[src/rtl/freq_meter.sv]
// freq_meter: measures a slow asynchronous square wave in the clk domain.
// Rising edges are counted over a fixed gate window (frequency), and the
// clk-cycle spacing between consecutive rising edges is timed (period).
// All results are registered and qualified by one-cycle valid strobes.
module freq_meter #(
  parameter int GATE_CYCLES = 2**19,
  parameter int GATE_WIDTH  = 20,
  parameter int CNT_WIDTH   = 16
) (
  input  logic                 clk,
  input  logic                 rst_n,
  input  logic                 en,
  input  logic                 sig_in,
  output logic [CNT_WIDTH-1:0] freq_count,
  output logic                 freq_ovf,
  output logic                 freq_valid,
  output logic [CNT_WIDTH-1:0] period,
  output logic                 period_valid
);

  localparam logic [GATE_WIDTH-1:0] GATE_LAST = GATE_WIDTH'(GATE_CYCLES - 1);
  localparam logic [CNT_WIDTH-1:0]  CNT_MAX   = '1;

  logic                  s1, s2, s3;
  logic                  rise;

  logic [GATE_WIDTH-1:0] gate_cnt;
  logic                  gate_last;

  logic [CNT_WIDTH-1:0]  edge_cnt;
  logic                  edge_ovf;
  logic [CNT_WIDTH:0]    edge_sum;
  logic [CNT_WIDTH-1:0]  edge_next;
  logic                  edge_over;

  logic [CNT_WIDTH-1:0]  per_cnt;
  logic [CNT_WIDTH:0]    per_inc;
  logic [CNT_WIDTH-1:0]  per_next;
  logic                  armed;

  // Two-flop synchronizer plus history flop; free-running regardless of en.
  always_ff @(posedge clk or negedge rst_n) begin
    if (!rst_n) begin
      s1 <= 1'b0;
      s2 <= 1'b0;
      s3 <= 1'b0;
    end else begin
      s1 <= sig_in;
      s2 <= s1;
      s3 <= s2;
    end
  end

  assign rise      = s2 & ~s3;
  assign gate_last = (gate_cnt == GATE_LAST);

  // Saturating edge-count arithmetic. edge_ovf remembers that a rise arrived
  // while the counter was already pinned at all-ones, so a window whose true
  // count exceeded the range still reports overflow at close.
  always_comb begin
    edge_sum  = {1'b0, edge_cnt} + {{CNT_WIDTH{1'b0}}, rise};
    edge_next = edge_sum[CNT_WIDTH] ? CNT_MAX : edge_sum[CNT_WIDTH-1:0];
    edge_over = edge_ovf | edge_sum[CNT_WIDTH];
  end

  // Gate window: count rises, close the window on the terminal cycle.
  always_ff @(posedge clk or negedge rst_n) begin
    if (!rst_n) begin
      gate_cnt   <= '0;
      edge_cnt   <= '0;
      edge_ovf   <= 1'b0;
      freq_count <= '0;
      freq_ovf   <= 1'b0;
      freq_valid <= 1'b0;
    end else if (!en) begin
      gate_cnt   <= '0;
      edge_cnt   <= '0;
      edge_ovf   <= 1'b0;
      freq_valid <= 1'b0;
    end else if (gate_last) begin
      // A rise on the terminal cycle belongs to the window being closed.
      gate_cnt   <= '0;
      edge_cnt   <= '0;
      edge_ovf   <= 1'b0;
      freq_count <= edge_next;
      freq_ovf   <= edge_over;
      freq_valid <= 1'b1;
    end else begin
      gate_cnt   <= gate_cnt + GATE_WIDTH'(1);
      edge_cnt   <= edge_next;
      edge_ovf   <= edge_over;
      freq_valid <= 1'b0;
    end
  end

  // Saturating period arithmetic: period reports cycles between rises.
  always_comb begin
    per_inc  = {1'b0, per_cnt} + {{CNT_WIDTH{1'b0}}, 1'b1};
    per_next = per_inc[CNT_WIDTH] ? CNT_MAX : per_inc[CNT_WIDTH-1:0];
  end

  // Period timer: restart on every rise; the first rise after reset or
  // enable only arms the timer.
  always_ff @(posedge clk or negedge rst_n) begin
    if (!rst_n) begin
      per_cnt      <= '0;
      armed        <= 1'b0;
      period       <= '0;
      period_valid <= 1'b0;
    end else if (!en) begin
      per_cnt      <= '0;
      armed        <= 1'b0;
      period_valid <= 1'b0;
    end else if (rise) begin
      per_cnt      <= '0;
      armed        <= 1'b1;
      period_valid <= armed;
      if (armed) begin
        period <= per_next;
      end
    end else begin
      per_cnt      <= per_next;
      period_valid <= 1'b0;
    end
  end

endmodule
[config.mk]
export PLATFORM = ihp-sg13g2
export DESIGN_NAME = freq_meter
export DESIGN_NICKNAME = d
export VERILOG_FILES = /design/src/rtl/freq_meter.sv
export SDC_FILE = /design/constraint.sdc
export NUM_CORES = 1
export LEC_CHECK = 0
export CAP_MARGIN = 20
export CORE_UTILIZATION = 66
export CTS_CLUSTER_DIAMETER = 40
export DETAILED_ROUTE_END_ITERATION = 7
export DONT_BUFFER_PORTS = 1
export PLACE_DENSITY = 0.87
export SYNTH_ARGS = -nofsm -noshare
export SYNTH_HDL_FRONTEND = slang
export SYNTH_SLANG_ARGS = --single-unit
[constraint.sdc]
create_clock -name clk -period 4.32 [get_ports clk]
set_clock_uncertainty 0.2 [all_clocks]
set_input_delay 0.432 -clock clk [delete_from_list [all_inputs] [get_ports clk]]
set_output_delay 0.432 -clock clk [all_outputs]
set_load 0.01 [all_outputs]
* Word level (Yosys, flattened, before mapping)
Index checks and enable logic that the tools add are counted.
Operators by class: add/subtract/negate cells 3, mux-type cells 16, reduce and logical (&&, ||, !) cells 2, bitwise gates (word level) 3, eq/ne operators 2
Operators with widths (number):
- 2-to-1 mux 16 bit | 6
- 2-to-1 mux 20 bit | 2
- adder 20 x 1 -> 20 bit, second input constant | 1
- equality test 20 x 19 -> 1 bit, second input constant | 1
- adder 16 x 1 -> 17 bit | 1
- adder 16 x 1 -> 17 bit, second input constant | 1
- 2-to-1 mux 1 bit | 8
- AND reduction 3 bit | 1
- inequality test 2 x 1 -> 1 bit, second input constant | 1
- AND reduction 2 bit | 1
- bitwise AND 1 bit | 1
- NOT 1 bit | 1
- OR 1 bit | 1
Storage, ports and cells: output and inout port bits 35, register bits after elaboration 92, input port bits 4, word-level logic and storage cells 39

* Longest topological paths before layout
Gate-level depths: netlist of run 1.
word-level depth 6, depth in mapped cells 8, mapped depth without buffers 5

* Worst setup path after synthesis of run 1
OpenSTA, ideal clock, no wires.
path type input to register, start point in en, end point reg period[14], data arrival time 1.181 ns, cell stages on the path 5, setup slack 2.817 ns, library setup time 0.122 ns, buffers on the path 3, data required time 3.998 ns, cells stage by stage buf_1 and3_1 buf_1 buf_1 mux2_1
On the way: longest elaborated chain between the ends 1
Ends and longest elaborated chain:
- start: declaration | RTL line 12 | input logic en,
- AND reduction 3 bit (no line)
- end signal: assignment | RTL line 119 | period <= per_next;
- end: declaration | RTL line 17 | output logic [CNT_WIDTH-1:0] period,
Every way passes these cells. A chain may end at the register's enable or synchronous reset.

* Worst setup path after layout of run 1
start point reg gate_cnt[0], end point reg freq_count[10]
On the way: longest elaborated chain between the ends 2
Ends and longest elaborated chain:
- start: declaration | RTL line 27 | logic [GATE_WIDTH-1:0] gate_cnt;
- start signal: assignment | RTL line 89 | gate_cnt <= gate_cnt + GATE_WIDTH'(1);
- equality test 20 x 19 -> 1 bit | RTL line 55 | assign gate_last = (gate_cnt == GATE_LAST);
- AND reduction 2 bit (no line)
- end signal: assignment | RTL line 85 | freq_count <= edge_next;
- end: declaration | RTL line 14 | output logic [CNT_WIDTH-1:0] freq_count,
Every way passes these cells.

==> results by group, run 1 <==
Status
  • Status: finished, violations left
  • Failing checks: fanout limit

Setup path
  • Worst Setup End Kind: flop
  • CP Launch Type: flop
  • R2R cell count: 8
  • Crit Path Category: reg2reg
  • Worst Path Arrival: 2.11 ns
  • Worst EP required: 4.33 ns
  • Worst-path fanout max: 8

Placement
  • Hpwl dp: 7.20 mm
  • Routability cong.: 0.485
  • Port bufs: 0

Cells and area
  • Area growth from synthesis to layout: 6.93%
  • Most common cell after layout, fill and taps aside: dfrbpq_1
  • Most frequent cells in the layout: dfrbpq_1, a21oi_1, xnor2_1
  • Share of layout cells above drive strength 1: 0.0533
  • Antenna cells: 0
  • Final #Nets: 415

Timing
  • Final setup vio count: 0
  • Slew Limit Fails: 0
  • Tmin final: 2.10 ns
  • Final hold viol count: 0
  • Max-fanout violation count: 1
  • Max Clk Rate: 0.476 GHz
  • Worst Tran Pin Value: 0.355 ns
  • Setup_tns: 0 ns
  • Unrepaired setup endpoints after global routing: no
  • Slew HR: 0.858
  • Hold slack: 0.00420 ns
  • Final Cycle Share: 0.486

Global routing
  • Global route overflow: 0
  • Initial antenna violation count: 0
  • Vias in the first global route: 2742
  • All-Layer GR Usage: 0.0766
  • Global-route wire length before repair: 17.5 mm
  • Largest net degree at the start of global routing: 93

Routing
  • Routed Antenna Nets: 0
  • 1st-iter DRT viols: 154
  • Pre-antenna DRT Iters: 4
  • Drt total wl: 10.5 mm
  • Via Count: 2744
  • Wire per inst: 25.4 um
  • Vias per inst: 6.64
  • Residual DRC: 0

Min path
  • Worst hold path type: in2async

Die
  • Die Span Y: 141 um
  • Std-Cell Rows: 27
  • Core Area: 10800 sq um
  • Die Area: 19900 sq um
  • Initial Util: 0.690
  • Die width: 141 um
  • I/O pin total: 39
  • TAP cells: 0

Power
  • Power Dens Cells: 215 nW/um^2
  • Leakage power: 230 nW
  • Worst vdd ir: 1.89 mV

Clock network
  • TritonCTS clock tree: done
  • CTS buffer count: 17
  • Worst-Skew Late Latency: 0.34 ns
  • H-tree levels: 4
  • Cts repair resizes: 0
  • Clock Pin Slew Worst Setup and Hold Paths: 0.03 ns
  • Clock root cell: buf_4
  • Clock sink count: 92
  • CTS max path bufs: 2

Yosys
  • Net count after synthesis: 386
  • Synth Cell Area: 7440 sq um
  • Ys Warns: 1
  • Synth Flop Type: dfrbpq_1
  • Yosys top cell area share: 0.606
  • Synth cell types: 31
  • Synth area leaders: dfrbpq_1, xnor2_1, a21oi_1, and2_1, nand2_1
  • Register area share after synthesis: 0.606
  • Cells after synthesis: 382
  • Avg Cell Area, Syn: 19.5 sq um
  • Post-synthesis register bit count: 92
  • Synth area leader: dfrbpq_1

Job
  • MaxCap Viol Count: 0
[final cells by class]
type	count	area (sq um)
sequential	92	4510
fill	419	2820
multi-input combinational	255	2680
clock buffer	17	392
timing repair buffer	28	258
inverter	17	92.5
clock inverter	4	21.8
[metrics by stage]
stage	util	std cells	area, sq um	setup WS (ns)	power (mW)
3_5_place_dp	0.688	382	7410	2.25	1.23
3_3_place_gp	0.688	382	7410	2.37	1.23
2_1_floorplan	-	382	7440	2.82	1.22
4_1_cts	0.731	406	7880	2.26	1.72
5_1_grt	0.738	413	7950	2.07	1.76
6_report	0.738	413	7950	2.22	1.71
[report_power, final]
part           switching, mW  internal, mW
Combinational         0.0152        0.0156
Clock                  0.203         0.282
Sequential            0.0173          1.18
[metal layers]
layer	vias up	GRT usage	wire length, um
Metal5	-	0	0
Metal4	0	0	238
Metal3	50	0.113	4410
Metal2	1262	0.204	5850
Metal1	1432	-	-
[synthesized netlist by cell type, types with 3 or more instances]
cell type and n:
xnor2_1 28, nand2_1 27, and4_1 3, nor4_2 3, nand3_1 12, nor2_1 24, nand2b_1 4, a22oi_1 7
o21ai_1 7, xor2_1 12, or2_1 3, mux2_1 9, nor3_1 6, buf_1 15, nor2b_1 9, inv_1 17
and2_1 22, a21oi_1 40, a21o_1 7, nand4_1 16, dfrbpq_1 92, nor4_1 9
[worst max-delay path, cell delays in order (launching register included)]
cell,delay [ns]
dfrbpq_1,0.23
nand4_1,0.32
nor4_2,0.26
nand4_1,0.24
buf_1,0.17
buf_1,0.16
buf_1,0.18
nor2b_2,0.14
a22oi_1,0.09
[state kept, by name, summed over array words and instances, names as in the netlist]
| name | flops |
|---|---|
| freq_count | 16 |
| period_valid | 1 |
| period | 16 |
| freq_ovf | 1 |
| armed | 1 |
| edge_ovf | 1 |
| per_cnt | 16 |
| edge_cnt | 16 |
| s2 | 1 |
| freq_valid | 1 |
| s3 | 1 |
| gate_cnt | 20 |
| s1 | 1 |
[logic make-up (layout without fill, tap and decap cells)]
family	after synthesis	count (layout)	share of synthesized area
xor+xnor	40	40	0.0781
compound gates	61	61	0.0795
mux	9	9	0.0220
simple gates	145	145	0.181
buf+inv	35	66	0.0334
flops	92	92	0.606
[timing repair]
action	4_1_cts	5_1_grt
setup buffers	0	0
endpoints found under the hold margin	24	3
hold buffers	3	3
[final timing paths]
kind                             start              to  slack, ns
setup reg to reg           gate_cnt[0]  freq_count[10]       2.22
hold reg to reg                     s2              s3       0.03
setup / recovery           gate_cnt[0]  freq_count[10]       2.22
min in group clk                    s2              s3       0.03
max in group asynchronous        rst_n     gate_cnt[4]       3.49
hold / removal                   rst_n     gate_cnt[5]      0.004
Power figures use the tool's default switching activity.
==> inputs of run 2 (changes only) <==
--- a/config.mk
+++ b/config.mk
@@ -5,12 +5,13 @@
 export SDC_FILE = /design/constraint.sdc
 export NUM_CORES = 1
 export LEC_CHECK = 0
+export ABC_AREA = 1
 export CAP_MARGIN = 20
-export CORE_UTILIZATION = 66
+export CORE_UTILIZATION = 55
 export CTS_CLUSTER_DIAMETER = 40
 export DETAILED_ROUTE_END_ITERATION = 7
 export DONT_BUFFER_PORTS = 1
-export PLACE_DENSITY = 0.87
+export PLACE_DENSITY = 0.77
 export SYNTH_ARGS = -nofsm -noshare
 export SYNTH_HDL_FRONTEND = slang
 export SYNTH_SLANG_ARGS = --single-unit
==> constraint.sdc (replaced) <==
create_clock -name clk -period 1.93 [get_ports clk]
set_clock_uncertainty 0.2 [all_clocks]
set_input_delay 0.193 -clock clk [delete_from_list [all_inputs] [get_ports clk]]
set_output_delay 0.193 -clock clk [all_outputs]
set_load 0.01 [all_outputs]
==> run 2 against run 1 <==
Effect of this change:
- the run ends with hold timing, fanout limit, setup timing unresolved
- power rose by 130%
- via count rose by 3.5%
- sequential cell count did not move
- sequential power rose by 130%
- combinational power rose to 3.2 times the previous value
- synthesized area fell by 1.8%
- worst hold slack got worse by 0.24 ns
- wire length rose by 1.9%
- count of clock-buffer cells in the layout rose by 11
- fmax rose by 7.0%
- synthesized cell count rose by 8.4%
- core utilization fell by 7.0 points
- highest routed layer unchanged
==> results by group, run 2 <==
Routing
  • Wire per inst: 21.1 um (-17%)
  • Pre-antenna DRT Iters: 4 (unchanged)
  • 1st-iter DRT viols: 189 (+23%)
  • Residual DRC: 0 (unchanged)
  • Routed Antenna Nets: 0 (unchanged)
  • Vias per inst: 5.60 (-16%)
  • Via Count: 2841 (+3.5%)
  • Drt total wl: 10.7 mm (+1.9%)

Min path
  • Worst hold path type: in2reg

Global routing
  • Global-route wire length before repair: 17.4 mm (-0.41%)
  • GR Util Metal4: 0.00205 (+0.00205)
  • Initial antenna violation count: 0 (unchanged)
  • Global routing's busiest layer: Metal2
  • Largest net degree at the start of global routing: 93 (unchanged)
  • Metal2 GRT Util: 0.174 (-0.0303)
  • Vias in the first global route: 2890 (+5.4%)
  • All-Layer GR Usage: 0.0678 (-0.00879)
  • Global route overflow: 0 (unchanged)
  • GR Util Metal3: 0.103 (-0.00955)

Clock network
  • TritonCTS clock tree: done
  • Clock root cell: buf_4
  • Clock sink count: 92 (unchanged)
  • Clock Pin Slew Worst Setup and Hold Paths: 0.04 ns (about the same)
  • Worst-Skew Late Latency: 0.34 ns (about the same)
  • CTS max path bufs: 2 (unchanged)
  • H-tree levels: 4 (unchanged)
  • CTS buffer count: 17 (unchanged)

Setup path
  • Worst Path Arrival: 1.99 ns (-0.12 ns)
  • CP bufs+invs: 2 (-1)
  • Top Family by Delay on Critical Path: simple AND/OR/NAND/NOR gates
  • Worst Setup End Kind: flop
  • Critical-path top delay cell: dfrbpq_2
  • Crit path cell chain: nand3_1 > nor3_2 > nand4_1 > nor3_2 > nand4_1 > nor3_2 > nand3_1 > nor2b_1 > nand4_1 > buf_4 > buf_16 > nand2_1 > nand2_1
  • Crit Path Category: reg2reg
  • Worst EP required: 1.95 ns (-2.38 ns)
  • Worst-path fanout max: 7 (-1)
  • CP Launch Type: flop
  • Largest stage delay on the critical path: 0.19 ns (-0.13 ns)

Yosys
  • Count leader, synth: dfrbpq_1
  • Ys Warns: 1 (unchanged)
  • Synth Cell Area: 7300 sq um (-1.8%)
  • Cells after synthesis: 414 (+8.4%)
  • Post-synthesis register bit count: 92 (unchanged)
  • Net count after synthesis: 418 (+8.3%)
  • Synth cell types: 21 (-32%)
  • Register area share after synthesis: 0.617 (+0.0111)
  • Synth area leader: dfrbpq_1
  • Synth Flop Type: dfrbpq_1
  • Avg Cell Area, Syn: 17.6 sq um (-9.4%)
  • Synth area leaders: dfrbpq_1, nand2_1, nor2_1, nor2b_1, nand3_1
  • Yosys top cell area share: 0.617 (+0.0111)
  • Commonest cells post-synth: dfrbpq_1, nand2_1, nor2_1

Timing
  • Final setup vio count: 34 (+34)
  • Worst Tran Pin Value: 0.437 ns (+0.0818 ns)
  • Max-fanout violation count: 2 (+1)
  • PnR worst setup slack: -0.0328 ns (-2.25 ns)
  • Slew HR: 0.826 (-0.0326)
  • Tmin final: 1.96 ns (-0.137 ns)
  • Hold slack: -0.236 ns (-0.240 ns)
  • Final Cycle Share: 1.02 (+0.531)
  • Final hold viol count: 37 (+37)
  • Unrepaired setup endpoints after global routing: yes
  • Max Clk Rate: 0.509 GHz (+7.0%)
  • Slew Limit Fails: 0 (unchanged)

Cells and area
  • Reg with most FFs: gate_cnt
  • Share of layout cells above drive strength 1: 0.191 (+0.138)
  • Final #Nets: 498 (+20%)
  • Fillers: 588 (+40%)
  • Area growth from synthesis to layout: 19.0%
  • Most common cell after layout, fill and taps aside: dfrbpq_1
  • Antenna cells: 0 (unchanged)
  • Most frequent cells in the layout: dfrbpq_1, buf_1, nor2_1
  • Largest register FFs: 20 (unchanged)
  • Fin area: 8690 sq um (+9.2%)
  • Finished Core Util: 0.668 (-0.0701)

Die
  • Std-Cell Rows: 30 (+11%)
  • Die Span Y: 150 um (+6.4%)
  • I/O pin total: 39 (unchanged)
  • Initial Util: 0.562 (-0.129)
  • Die width: 150 um (+6.4%)
  • Core Area: 13000 sq um (+21%)
  • TAP cells: 0 (unchanged)
  • Die Area: 22600 sq um (+13%)

Status
  • Failing checks: hold timing, fanout limit, setup timing
  • Status: finished, violations left

Placement
  • Worst slack at placement: -0.0828 ns (-2.34 ns)
  • Area of placed instances: 7570 sq um (+2.1%)
  • Routability cong.: 0.479 (-1.1%)
  • Hpwl dp: 6.98 mm (-3.0%)
  • Port bufs: 0 (unchanged)

Power
  • Leakage power: 329 nW (+43%)
  • Worst vdd ir: 4.10 mV (+120%)
  • Power Dens Cells: 456 nW/um^2 (+110%)

Job
  • MaxCap Viol Count: 0 (unchanged)
==> run 2: cell count changes in the layout (fill, tap and decap cells not counted), moves of 10 or more <==
cell,delta
a21oi_1,-29
and2_1,-15
buf_1,+43
buf_8,+11
inv_1,+22
nand2_2,+37
nand3_1,+16
nor2_1,+21
nor2b_1,+15
nor3_1,+12
xnor2_1,-12
xor2_1,-10
==> run 2: final timing paths <==
check / startpoint / to / slack (ns) / cells after the start
hold reg to reg: s1 / s2 / 0.01 / 0
min in group asynchronous: rst_n / freq_count[11] / 0.37 / 2
setup / recovery: gate_cnt[2] / freq_count[8] / -0.03 / 13
max in group asynchronous: rst_n / edge_cnt[2] / 1.07 / 2
hold / removal: en / gate_cnt[19] / -0.24 / 2
setup reg to reg: gate_cnt[2] / freq_count[8] / -0.03 / 13
==> run 2: kinds of logic (layout without fill, tap and decap cells) <==
kind of cell / Yosys count / in the layout / share of synthesized area
AND/OR/NAND/NOR: 219 / 219 / 0.251
buffers and inverters: 56 / 149 / 0.0517
AO/OA/AOI/OAI: 22 / 22 / 0.0273
multiplexers: 7 / 7 / 0.0174
flip-flops: 92 / 92 / 0.617
XOR/XNOR: 18 / 18 / 0.0358
==> run 2: final cells by class <==
cell class / instances / area [sq um] / area share
Sequential cell: 92 / 4510 / 0.519
Multi-Input combinational cell: 266 / 2600 / 0.299
Timing Repair Buffer: 76 / 856 / 0.0986
Clock buffer: 28 / 472 / 0.0543
Inverter: 41 / 227 / 0.0261
Clock inverter: 4 / 21.8 / 0.00251
==> run 2: report_power, final <==
group	internal [mW]	total, mW	switching (mW)
Combinational	0.0402	0.0999	0.0596
Sequential	2.65	2.69	0.0361
Clock	0.696	1.17	0.476
Total	3.39	3.96	0.572
==> run 2: timing repair <==
item,CTS,global route
endpoints found under the setup margin,42,72
hold endpoints to repair,134,129
pin swaps,3,22
hold buffers,2,2
resized for setup,4,60
cloned,0,0
setup buffers,20,9
==> run 2: through the flow <==
stage | setup TNS [ns] | total power, mW | std cells
2_1_floorplan | -4.56 | 2.76 | 414
3_3_place_gp | -0.852 | 2.78 | 446
3_5_place_dp | -1.47 | 2.78 | 446
4_1_cts | -0.0140 | 3.95 | 500
5_1_grt | -7.99 | 4.07 | 507
6_report | -0.553 | 3.96 | 507
==> run 2: routing by layer <==
layer,vias to the layer above,wire [um]
Metal4,0,205
Metal3,42,4460
Metal5,-,0
Metal1,1565,-
Metal2,1234,6030
==> run 2: worst register-to-register path: stages, from the launching register on <==
cell	delay, ns
dfrbpq_2	0.19
nand3_1	0.11
nor3_2	0.09
nand4_1	0.16
nor3_2	0.12
nand4_1	0.17
nor3_2	0.13
nand3_1	0.12
nor2b_1	0.10
nand4_1	0.14
buf_4	0.14
buf_16	0.09
nand2_1	0.03
nand2_1	0.05
